===== src/rtl/tx_arbiter.sv =====
// Round-robin arbiter sharing one tx serializer between N requesters.
// Defining TXARB_LOCK_EN enables a wormhole lock that holds a requester until its last flit.
`ifndef SIZE
`define SIZE 8
`endif

module tx_arbiter #(
  parameter int    N        = 5,
  parameter int    routerid = -1,
  parameter string port     = "unknown"
) (
  input  logic                 clk,
  input  logic                 reset,
  input  logic [N-1:0]         req,
  input  logic [N*`SIZE-1:0]   data_in,
  input  logic [N-1:0]         last,
  input  logic                 tx_active,
  input  logic                 tx_busy,
  output logic                 tx_req,
  output logic [`SIZE-1:0]     tx_data,
  output logic [N-1:0]         grant,
  output logic [N-1:0]         ack
);
  // state     | meaning
  // IDLE      | no transfer; arbitrate when a request is pending and tx is not busy
  // ISSUE     | tx_req held with the winner's flit until tx_active is seen
  // WAIT_DONE | frame is serializing; grant released when tx_active drops
  localparam int PW     = $clog2(N);
  localparam bit LOG_EN = (routerid > -1);

  typedef enum logic [1:0] {IDLE, ISSUE, WAIT_DONE} state_t;

  state_t          state;
  logic [PW-1:0]   ptr;
  logic [N-1:0]    req_eff;
  logic [PW:0]     scan;
  logic [PW-1:0]   win;
  logic            win_vld;
  logic [PW-1:0]   win_next;
  logic [N-1:0]    win_oh;
  logic [`SIZE-1:0] win_flit;

`ifdef TXARB_LOCK_EN
  logic          locked;
  logic [PW-1:0] lock_id;

  always_comb begin
    req_eff = req;
    if (locked) req_eff = req & (N'(1) << lock_id);
  end
`else
  logic unused_last;

  assign unused_last = ^last;
  assign req_eff     = req;
`endif

  // First set request at or after ptr, wrapping modulo N.
  always_comb begin
    win     = '0;
    win_vld = 1'b0;
    scan    = '0;
    for (int k = 0; k < N; k++) begin
      scan = {1'b0, ptr} + (PW+1)'(k);
      if (scan >= (PW+1)'(N)) scan = scan - (PW+1)'(N);
      if (!win_vld && req_eff[scan[PW-1:0]]) begin
        win     = scan[PW-1:0];
        win_vld = 1'b1;
      end
    end
  end

  assign win_next = (win == PW'(N-1)) ? '0 : win + 1'b1;
  assign win_oh   = N'(1) << win;
  assign win_flit = data_in[win*`SIZE +: `SIZE];

  always_ff @(posedge clk) begin
    if (!reset) begin
      state   <= IDLE;
      ptr     <= '0;
      tx_req  <= 1'b0;
      tx_data <= '0;
      grant   <= '0;
      ack     <= '0;
`ifdef TXARB_LOCK_EN
      locked  <= 1'b0;
      lock_id <= '0;
`endif
    end else begin
      ack <= '0;
      case (state)
        IDLE: begin
          if (win_vld && !tx_busy) begin
            grant   <= win_oh;
            ack     <= win_oh;
            tx_data <= win_flit;
            tx_req  <= 1'b1;
            state   <= ISSUE;
`ifdef TXARB_LOCK_EN
            // ptr stays put while a packet is in flight so the owner resumes first.
            if (last[win]) begin
              ptr    <= win_next;
              locked <= 1'b0;
            end else begin
              locked  <= 1'b1;
              lock_id <= win;
            end
`else
            ptr <= win_next;
`endif
          end
        end
        ISSUE: begin
          if (tx_active) begin
            tx_req <= 1'b0;
            state  <= WAIT_DONE;
          end
        end
        WAIT_DONE: begin
          if (!tx_active) begin
            grant <= '0;
            state <= IDLE;
          end
        end
        default: state <= IDLE;
      endcase
    end
  end

`ifndef SYNTHESIS
  always @(posedge clk) begin
    if (LOG_EN && reset && state == IDLE && win_vld && !tx_busy)
      $display("%0t router %0d port %s: grant %0d flit %h",
               $time, routerid, port, win, win_flit);
  end
`endif

endmodule


===== config.mk =====
export PLATFORM = asap7
export DESIGN_NAME = tx_arbiter
export DESIGN_NICKNAME = d
export VERILOG_FILES = /design/src/rtl/tx_arbiter.sv
export SDC_FILE = /design/constraint.sdc
export NUM_CORES = 1
export LEC_CHECK = 0
export ABC_AREA = 1
export BUFFER_PORTS_ARGS = -buffer_cell BUFx4_ASAP7_75t_R
export CAP_MARGIN = 5
export CORE_UTILIZATION = 59
export CORNER = TC
export CTS_CLUSTER_DIAMETER = 8
export CTS_CLUSTER_SIZE = 40
export DETAILED_ROUTE_END_ITERATION = 8
export GPL_TIMING_DRIVEN = 0
export MAX_ROUTING_LAYER = M5
export PLACE_DENSITY = 0.84
export SLEW_MARGIN = 20
export SYNTH_ARGS = -nofsm -noshare
export SYNTH_HDL_FRONTEND = slang
export SYNTH_SLANG_ARGS = --single-unit

===== constraint.sdc =====
# times in ps, capacitances in fF
create_clock -name clk -period 640 [get_ports clk]
set_input_delay 128 -clock clk [delete_from_list [all_inputs] [get_ports clk]]
set_output_delay 128 -clock clk [all_outputs]
set_load 1 [all_outputs]

Yosys cells after proc, flatten, opt, wreduce, memory -nomap -nowiden
Index checks and enable logic that the tools add are counted.
{ "totals": {"input_bits": 54, "ff_bits": 24, "wordCells": 88} }
{ "op_classes": {"n_lt_le_gt_ge": 10, "n_shift": 2, "n_reduce_logical": 18, "n_eq_ne": 6, "add_sub_neg": 10, "mux": 36} }
{ "ops": {"columns": ["op", "count"], "rows": [
  ["$shiftx A40 B7 Y8", 1],
  ["$mux W3", 11],
  ["$lt A3 B4 Y1 const B", 5],
  ["$ge A4 B3 Y1 const B", 4],
  ["$bmux W1 S3", 5],
  ["$sub A3 B3 Y3 const B", 5],
  ["$mux W1", 12],
  ["$reduce_and A3 Y1", 4],
  ["$mux W5", 2],
  ["$pmux W5 S2", 1],
  ["$add A3 B2 Y4 const B", 2],
  ["$mux W2", 3],
  ["$ne A2 B2 Y1 const B", 3],
  ["$pmux W2 S3", 1],
  ["$logic_and A1 B1 Y1", 5],
  ["$logic_not A1 Y1", 5],
  ["$shl A1 B3 Y5 const A", 1],
  ["$add A3 B1 Y4 const B", 1],
  ["$add A3 B3 Y4 const B", 1],
  ["$reduce_bool A2 Y1", 2],
  ["$add A3 B1 Y3 const B", 1],
  ["$eq A3 B3 Y1 const B", 1],
  ["$ge A3 B3 Y1 const B", 1],
  ["$eq A2 B1 Y1 const B", 1],
  ["4 further kinds", 4]
]} }

Logic depth before layout (Yosys ltp)
Gate-level depths: netlist of run 1.
{ "depth": {"ltp_word": 20, "ltp_mapped": 18, "depth_no_buf": 16} }

Least setup slack after synthesis of run 1
OpenSTA, ideal clock, no wires.
{ "synth_timing": {"path_type": "register to register", "start": "register ptr[0]", "end": "register tx_data[0]", "n_path_buf": 3, "period_less_slack_ps": 435.5, "path_slack_ps": 204.5, "stages_incl_launch_ff": 17, "arrival_ps": 414.0, "setup_time_ps": 21.5, "path_cell_list": "DFFHQNx1 -> BUFx12f -> XOR2x2 -> AND3x1 -> OAI21x1 -> NAND2x2 -> NOR2x2 -> NAND2x2 -> NOR2x1 -> NAND2x1 -> AND3x1 -> BUFx6f -> INVx4 -> BUFx12f -> AOI21x1 -> OAI21x1 -> AOI21x1"} }
{ "synth_via": {"elab_chain_len": 19} }
{ "synth_rtl": {"columns": ["element", "line", "rtl"], "rows": [
  ["start: declaration", "34", "logic [PW-1:0] ptr;"],
  ["start signal: assignment", "109", "ptr <= win_next;"],
  ["parallel branches: the longest is 19 deep, another holds $add A3 B1 Y4", null, null],
  ["end signal: assignment", "96", "tx_data <= win_flit;"],
  ["end: declaration", "20", "output logic [`SIZE-1:0] tx_data,"]
]} }
Parallel ways; which one is timed is not known. The select of a mux whose other input is x is not followed.
A chain may end at the register's enable or synchronous reset.

Worst setup path in the final report of run 1
{ "layout_timing": {"start": "register ptr[2]", "end": "register tx_data[4]"} }
Same word-level chain as after synthesis.

==> results_dict.tcl, run 1 <==
set metrics [dict create \
    syn_avg_cell_area_sq_um 0.1079 \
    port_buffers 67 \
    multi_input_area_sq_um 26.36 \
    initial_utilization 0.6184 \
    gr-total-overflow 0 \
    regArea_sq_um 6.998 \
    num_vias 2999 \
    fin_skew_ps 5.239 \
    crit_chain "BUFx6f -> INVx2 -> OAI21x1 -> AOI21x1 -> NAND2x1 -> INVx1 -> OAI21x1 -> NAND2x1 -> OAI21x1 -> INVx1 -> NAND2x1 -> NOR2x1 -> BUFx3 -> AOI21x1 -> OAI21x1 -> NAND2x1 -> OAI21x1 -> AOI21x1" \
    clk_pin_slew_worst_paths_ps 44 \
    drc 0 \
    clk_latency_ps 51 \
    crit_top_cell "OAI21x1" \
    ant_nets 0 \
    synth.cell_area_sq_um 38.96 \
    rsz0062_at_grt "false" \
    wl_m3_um 383 \
    cts_sinks 24 \
    arrival_ps 506 \
    ys_warn_count 1 \
    die_w_um 10.13 \
    synth_top_area_frac 0.1796 \
    hold_ws_ps 66.84 \
    grt_pass1_vias 2856 \
    hp-class "reg -> reg" \
    crit_path_start_kind "flip-flop" \
    track_usage 0.1250 \
    fp.coreArea_sq_um 63.00 \
    worst_r2r_path_depth 18 \
    synthCells 361 \
    numCtsBuffers 3 \
    ctsResizeCount 0 \
    num_antenna_cells 0 \
    place_area_sq_um 47.49 \
    finalHoldViolCount 0 \
    relSlewSlack 0.7019 \
    m2Wirelength_um 296 \
    endpoint_kind "flip-flop" \
    fin_area_sq_um 47.78 \
    drive_above_1_share 0.2801 \
    cts.htree.levels 1 \
    ys_ff_latch 24 \
    grt_pass1_wl_mm 1.275 \
    dp_hpwl_um 669.7 \
    slew_viol_final 0 \
    finalWirelength_um 776 \
    routed_via_density 6.120 \
    ctsHoldBuffers 0 \
    period_share 0.7340 \
    finalSetupViolCount 0 \
    layout_min_cycle_time_ps 469.8 \
    fmax_ghz 2.129 \
    slowest_delay_ps 62 \
    finalWeightedCongestion 0.6029 \
    tns_ps 0 \
    wl_per_cell_um 1.584 \
    fillCellCount 370 \
    wl_m4_um 65 \
    holdPathStages 2 \
    ctsLongestPathBuffers 2 \
    grt_max_degree 15 \
    ys_types 29 \
    critPathSlowestCell "DFFHQNx1" \
    max_slew.worst_pin.slew_ps 95.41 \
    io_pins 73 \
    fp-row-count 29 \
    drt_iter0_drc 31 \
    dr.pass1.iters 2 \
    dieArea_sq_um 102.5 \
    cts_tree "built" \
    outcome "completed" \
    synth.net_count 415 \
    area_growth_syn_to_layout_pct 22.64 \
    post-cts-setup-buffers 0 \
    synth_area_leaders "DFFHQNx1, AOI21x1, OAI21x1" \
    die_h_um 10.13 \
    final_core_util 0.7584 \
    nets 487 \
    ys_seq_area_frac 0.1796 \
    path_class "reg -> reg" \
    critPathMaxFanout 10 \
    cts_root_buf "BUFx2" \
    crit_required_ps 676 \
    synth_area_leader_cell "DFFHQNx1" \
    drv_cap 0 \
]
==> per-stage QoR <==
step | setup slack [ps] | instances
floorplan | 204.5 | 361
global placement | 156.9 | 486
detailed placement | 151.6 | 486
CTS | 171.2 | 490
global route | 147.8 | 490
finish | 170.2 | 490
==> layout make-up <==
cell class              count  share of cell area
multi-input cells         235              0.5517
flip-flops and latches     24              0.1465
repair buffers             67              0.1431
inverters                  90             0.08453
well taps                  58             0.03540
plain buffers              12             0.03265
clock buffers               3            0.004577
clock inverters             1            0.001526
==> cell usage after synthesis (all sizes together) <==
cell and count:
NAND3 9, AO32 1, XNOR2 1, AND3 8, OA21 4, AO21 10
BUF 12, INV 90, OR3 3, DFFHQN 24, OA211 1, NAND2 51
NOR2 44, XOR2 2, NOR3 17, OAI21 37, AND2 4, AOI21 43
==> cells in the final DEF (no fill, tap or decap), drive strengths merged, types with 2 or more instances in the layout <==
cell    instances
AOI21          43
AO21           10
OR3             3
AND2            4
DFFHQN         24
INV            91
NAND3           9
XOR2            2
BUF            82
NOR2           44
NAND2          51
OA21            4
OAI21          37
AND3            8
NOR3           17
==> worst max-delay path, delay by kind of cell, from the launching register on <==
family | cells | cell delay, ps
buffers and inverters | 5 | 114
AOI/OAI and AO/OA | 8 | 168
DFF | 1 | 62
and+or+nand+nor | 5 | 104
==> registers in the layout (all words and copies together) (netlist names) <==
signal,cells
ptr,3
tx_req,1
state,2
grant,5
ack,5
tx_data,8
==> path summary, 6_finish.rpt <==
kind           from    endpoint  slack, ps
max          ptr[2]  tx_data[4]        170
min          tx_req      tx_req         67
max reg2reg  ptr[2]  tx_data[4]        170
min reg2reg  tx_req      tx_req         67
==> per-layer routing <==
| layer | track usage | share of wire | vias to the layer above |
|---|---|---|---|
| M1 | - | - | 1256 |
| M2 | 0.2168 | 0.38 | 1557 |
| M3 | 0.2019 | 0.49 | 154 |
| M4 | 0.01582 | 0.084 | 32 |
| M5 | 0.02705 | 0.039 | 0 |
| M6 | - | 0 | 0 |
| M7 | - | 0 | - |
==> cells by family (layout without fill, tap and decap cells) <==
logic type                count (synthesis)  after routing  synth area share
DFF                                      24             24            0.1796
buffers and inverters                   102            173            0.1437
AOI/OAI and AO/OA                        96             96            0.2792
xor gates and xnor gates                  3              3           0.01235
and+or+nand+nor                         136            136            0.3851
Power of run 1 is not shown: default switching activity piles up to over one toggle a cycle in this logic, so the estimate is an artifact.
==> run 2, diff against run 1 <==
--- a/config.mk
+++ b/config.mk
@@ -8,14 +8,14 @@
 export ABC_AREA = 1
 export BUFFER_PORTS_ARGS = -buffer_cell BUFx4_ASAP7_75t_R
 export CAP_MARGIN = 5
-export CORE_UTILIZATION = 59
+export CORE_UTILIZATION = 50
 export CORNER = TC
 export CTS_CLUSTER_DIAMETER = 8
 export CTS_CLUSTER_SIZE = 40
 export DETAILED_ROUTE_END_ITERATION = 8
 export GPL_TIMING_DRIVEN = 0
 export MAX_ROUTING_LAYER = M5
-export PLACE_DENSITY = 0.84
+export PLACE_DENSITY = 0.76
 export SLEW_MARGIN = 20
 export SYNTH_ARGS = -nofsm -noshare
 export SYNTH_HDL_FRONTEND = slang
==> constraint.sdc (replaced) <==
# times in ps, capacitances in fF
create_clock -name clk -period 420 [get_ports clk]
set_input_delay 84 -clock clk [delete_from_list [all_inputs] [get_ports clk]]
set_output_delay 84 -clock clk [all_outputs]
set_load 1 [all_outputs]
==> results_dict.tcl, run 2 (synthesis gave the netlist of run 1 again) <==
set metrics [dict create \
    violations "setup timing" \
    ant_nets 0 \
    dieArea_sq_um 117.2 \
    crit_top_cell "OAI21x1" \
    largest_reg_flops 8 \
    arrival_ps 483 \
    area_growth_syn_to_layout_pct 34.92 \
    m2_usage 0.2011 \
    ctsHoldBuffers 0 \
    routed_via_density 5.855 \
    critPathMaxFanout 8 \
    track_usage 0.1112 \
    path_class "reg -> reg" \
    regToRegSetupSlack_ps -12 \
    finalWirelength_um 797 \
    grtUsagem3 0.1736 \
    finalWeightedCongestion 0.5451 \
    reg_top3 "tx_data: 8 flops, ack: 5 flops, grant: 5 flops" \
    finalSetupViolCount 15 \
    crit_required_ps 470 \
    top_register "tx_data" \
    nets 516 \
    crit_path_start_kind "flip-flop" \
    grt_pass1_wl_mm 1.292 \
    cts.htree.levels 1 \
    max_slew.worst_pin.slew_ps 94.39 \
    num_vias 3074 \
    cts_sinks 24 \
    critPathSlowestCell "DFFHQNx1" \
    wl_m3_um 373 \
    gr-total-overflow 0 \
    top_usage_layer "M2" \
    ctsLongestPathBuffers 2 \
    die_h_um 10.83 \
    cp-endpoint "tx_data[2]" \
    timing.rr.end "tx_data[2]" \
    layout_min_cycle_time_ps 432.4 \
    dp_hpwl_um 647 \
    cts_tree "built" \
    hp-class "in -> reg" \
    fin_skew_ps 4.563 \
    drive_above_1_share 0.3536 \
    clk_pin_slew_worst_paths_ps 43 \
    drt_iter0_drc 41 \
    num_antenna_cells 0 \
    fmax_ghz 2.312 \
    slowest_delay_ps 65 \
    rsz0062_at_grt "true" \
    drc 0 \
    worst_r2r_path_depth 17 \
    fp-row-count 32 \
    die_w_um 10.83 \
    outcome "finished, violations left" \
    clk_latency_ps 51 \
    fp.coreArea_sq_um 75.58 \
    crit_chain "BUFx12 -> XOR2x2 -> BUFx3 -> NOR2x1 -> NOR2x1 -> OAI21x1 -> NOR2x2 -> NAND3x2 -> BUFx6f -> NOR2x2 -> NAND2x2 -> BUFx6f -> AOI21x1 -> OAI21x1 -> NAND2x1 -> OAI21x1 -> AOI21x1" \
    drv_cap 0 \
    dr.pass1.iters 4 \
    cts_root_buf "BUFx2" \
    period_share 1.030 \
    place_ws_ps -39.08 \
    layout_commonest_cell "INVx1" \
    use_m4 0.01665 \
    finalHoldViolCount 0 \
    worst_slack_ps -12.45 \
    final_cell_mix "INVx1, BUFx4, AOI21x1" \
    grt_max_degree 15 \
    io_pins 73 \
    wl_m4_um 78 \
    numCtsBuffers 3 \
    hold_ws_ps 50.16 \
    m2Wirelength_um 317 \
    endpoint_kind "flip-flop" \
    slew_viol_final 0 \
    wl_per_cell_um 1.518 \
    port_buffers 67 \
    r2r_start "ptr[0]" \
    initial_utilization 0.5154 \
    grt_pass1_vias 2905 \
    crit_path_start "ptr[0]" \
    relSlewSlack 0.7050 \
]
-- run 2: cell count changes in the layout (fill, tap and decap cells not counted), moves of 2 or more --
cell / change
BUFx3: +14
BUFx6f: +16
NAND2x1: -2
NAND2x2: +3
NOR2x1: -5
NOR2x2: +5
NOR3x1: -5
NOR3x2: +5
-- run 2: stage by stage --
step	std cells	area, sq um	utilization	setup TNS [ps]
2_1_floorplan	361	39.31	-	-84.99
3_3_place_gp	492	48.01	0.6352	-527.4
3_5_place_dp	492	48.01	0.6352	-545.2
4_1_cts	516	50.74	0.6713	-144.2
5_1_grt	525	52.56	0.6954	-435.2
6_report	525	52.56	0.6954	-135.6
-- run 2: timing repair --
item	in CTS	in global routing
gates cloned	1	2
gates resized for setup	11	20
setup endpoints to repair	22	20
pin swaps	16	28
setup buffers	19	8
-- run 2: metal layers --
| layer | share of wire | up-vias |
|---|---|---|
| M1 | - | 1311 |
| M4 | 0.098 | 31 |
| M6 | 0 | 0 |
| M5 | 0.035 | 0 |
| M3 | 0.47 | 159 |
| M7 | 0 | - |
| M2 | 0.40 | 1573 |
-- run 2: worst min path at each step --
| stage | startpoint | to | slack (ps) | depth (start not counted) |
|---|---|---|---|---|
| finish | reset | ptr[1] | 50 | 2 |
| global route | reset | ptr[1] | 47 | 2 |
| CTS | reset | ptr[1] | 50 | 2 |
| detailed placement | tx_req | tx_req | 68 | 2 |
| global placement | tx_req | tx_req | 67 | 2 |
| floorplan | tx_req | tx_req | 65 | 2 |
-- run 2: area by class of cell --
| type | instances | area (sq um) |
|---|---|---|
| inverters | 90 | 4.082 |
| plain buffers | 11 | 1.604 |
| well taps | 64 | 1.866 |
| clock buffers | 3 | 0.2187 |
| clock inverters | 1 | 0.07290 |
| multi-input cells | 236 | 27.59 |
| flip-flops and latches | 24 | 6.998 |
| fillers | 415 | 23.02 |
| repair buffers | 96 | 10.13 |
-- run 2: worst max-delay path: cells and delay by family (launching register included) --
kind	cells	cell delay, ps
xor gates and xnor gates	1	41
DFF	1	65
and+or+nand+nor	7	133
AOI/OAI and AO/OA	5	76
buffers and inverters	4	110
Power of run 2 is left out for the same reason.
==> run 3, diff against run 2 <==
--- a/config.mk
+++ b/config.mk
@@ -5,10 +5,9 @@
 export SDC_FILE = /design/constraint.sdc
 export NUM_CORES = 1
 export LEC_CHECK = 0
-export ABC_AREA = 1
 export BUFFER_PORTS_ARGS = -buffer_cell BUFx4_ASAP7_75t_R
 export CAP_MARGIN = 5
-export CORE_UTILIZATION = 50
+export CORE_UTILIZATION = 48
 export CORNER = TC
 export CTS_CLUSTER_DIAMETER = 8
 export CTS_CLUSTER_SIZE = 40
==> results_dict.tcl, run 3 <==
set metrics [dict create \
    outcome "finished, violations left" \
    violations "setup timing" \
    drive_above_1_share 0.5447 \
    multi_input_area_sq_um 21.23 \
    ys_types 40 \
    layout_min_cycle_time_ps 425.3 \
    top_register "tx_data" \
    dieArea_sq_um 100.3 \
    period_share 1.013 \
    crit_required_ps 459 \
    path_class "reg -> reg" \
    cts.htree.levels 1 \
    yosys-top-cells-count "AO21x1, INVx1, DFFHQNx1, OR3x1, OA21x2" \
    synth_area_leader_cell "DFFHQNx1" \
    nets 424 \
    fillCellCount 361 \
    crit_path_start_kind "flip-flop" \
    finalWeightedCongestion 0.5817 \
    fin_skew_ps 3.677 \
    ys_ff_latch 24 \
    power_density_nw_per_um2 20790 \
    hold_ws_ps 53.82 \
    vdd_ir_drop_max_uv 4952 \
    dp_hpwl_um 582.5 \
    leakage_nw 43.56 \
    final_cell_mix "BUFx4, AO21x1, BUFx3" \
    endpoint_kind "flip-flop" \
    finalWirelength_um 761 \
    clk_latency_ps 48 \
    place_ws_ps -37.59 \
    fmax_ghz 2.351 \
    synthArstFlopShare 0 \
    relSlewSlack 0.8256 \
    slew_viol_final 0 \
    max_slew.worst_pin.slew_ps 55.81 \
    largest_reg_flops 8 \
    critPathMaxFanout 6 \
    dr.pass1.iters 4 \
    io_pins 73 \
    hp-class "in -> reg" \
    synth_most_common_cell "AO21x1" \
    die_h_um 10.02 \
    port_buffers 66 \
    wl_per_cell_um 1.782 \
    rsz0062_at_grt "true" \
    fp.coreArea_sq_um 62.15 \
    regArea_sq_um 7.028 \
    layout_commonest_cell "BUFx4" \
    worst_slack_ps -5.326 \
    ys_warn_count 1 \
    synth.cell_area_sq_um 30.85 \
    ys_seq_area_frac 0.2268 \
    num_antenna_cells 0 \
    wl_m3_um 355 \
    num_vias 2867 \
    synth.net_count 321 \
    cts_tree "built" \
    synthCells 267 \
    grt_pass1_vias 2661 \
    finalSetupViolCount 4 \
    reg_top3 "tx_data: 8 flops, ack: 5 flops, grant: 5 flops" \
    synth_area_leaders "DFFHQNx1, AO21x1, OA21x2" \
    wl_m4_um 69 \
    arrival_ps 464 \
    syn_avg_cell_area_sq_um 0.1155 \
    clk_pin_slew_worst_paths_ps 38 \
    ant_nets 0 \
    gr-total-overflow 0 \
    fp-row-count 29 \
    cts_root_buf "BUFx2" \
    drv_cap 0 \
    initial_utilization 0.4964 \
    synth_top_area_frac 0.2268 \
    track_usage 0.1172 \
    ys.flop_type "DFFHQNx1" \
    cts_sinks 24 \
    numCtsBuffers 3 \
    grt_max_degree 14 \
    finalHoldViolCount 0 \
    grt_pass1_wl_mm 1.183 \
    drt_iter0_drc 25 \
    die_w_um 10.02 \
    routed_via_density 6.714 \
    ctsLongestPathBuffers 2 \
    area_growth_syn_to_layout_pct 42.20 \
    drc 0 \
    m2Wirelength_um 264 \
]
[run 3: cell types whose count changed after synthesis, sizes merged, moves of 10 or more]
cell	before	now
AO21	10	30
OAI21	37	4
INV	90	29
NOR3	17	3
OR3	3	20
NOR2	44	9
OA211	1	11
NAND2	51	16
AOI21	43	9
AND2	4	21
OA21	4	18
AND3	8	18
[run 3: layout make-up]
| class | count | area share |
|---|---|---|
| inverter | 29 | 0.03057 |
| clock buffer | 4 | 0.007644 |
| sequential | 24 | 0.1602 |
| buffer | 18 | 0.05151 |
| multi-input combinational | 195 | 0.4839 |
| timing repair buffer | 99 | 0.2277 |
| tap | 58 | 0.03855 |
[run 3: cells by family (layout without fill, tap and decap cells)]
group	Yosys count	count (layout)	synth area share
fa+ha+maj	1	1	0.004253
simple gates	96	96	0.2982
compound gates	94	94	0.3436
buf+inv	48	150	0.1063
xor+xnor	4	4	0.02079
flops	24	24	0.2268
[run 3: final timing paths]
kind | from | slack (ps) | end | depth (start not counted)
max | ptr[1] | -5 | tx_data[5] | 13
max reg2reg | ptr[1] | -5 | tx_data[5] | 13
min | tx_active | 54 | state[1] | 2
min reg2reg | grant[2] | 64 | grant[2] | 2
[run 3: worst max-delay path: stages (launching register included)]
cell and delay [ps]:
DFFHQNx2 80, BUFx6f 25, NOR2x2 13, AND2x4 23, AO32x1 28, AO221x1 36
BUFx6f 22, OR3x1 32, OA211x2 42, NAND2x2 23, BUFx6f 23, AO21x1 19
AO21x1 20, OA211x2 26
[run 3: per-layer routing]
layer | global-route usage | vias to the layer above | share of wire
M1 | - | 1148 | -
M4 | 0.01265 | 63 | 0.091
M3 | 0.1785 | 183 | 0.47
M6 | - | 0 | 0
M7 | - | - | 0
M2 | 0.1988 | 1473 | 0.35
M5 | 0.04851 | 0 | 0.093
[run 3: timing repair]
item                       in CTS  in global routing
hold buffers                    0                  0
setup endpoints to repair      13                 14
setup buffers                  15                 15
pin swaps                      15                 16
cloned                          2                  1
gates resized for setup        12                 20
[run 3: power breakdown]
group          total [mW]  internal (mW)  switching [mW]
Clock              0.0316         0.0117          0.0198
Combinational       0.758          0.413           0.345
Sequential          0.123          0.110          0.0133
Total               0.912          0.534           0.378
[run 3: per-stage QoR]
stage	instances	TNS, ps	util	area, sq um	power [mW]
after floorplan	267	0	-	30.88	0.6364
after global placement	391	-259.1	0.6324	39.31	0.7301
after detailed placement	391	-273.2	0.6324	39.31	0.7331
after CTS	411	-2.461	0.6676	41.49	0.8165
after global routing	427	-116.3	0.7058	43.87	0.9480
final	427	-11.59	0.7058	43.87	0.9121
No activity file was read; power rests on OpenSTA's default activity.
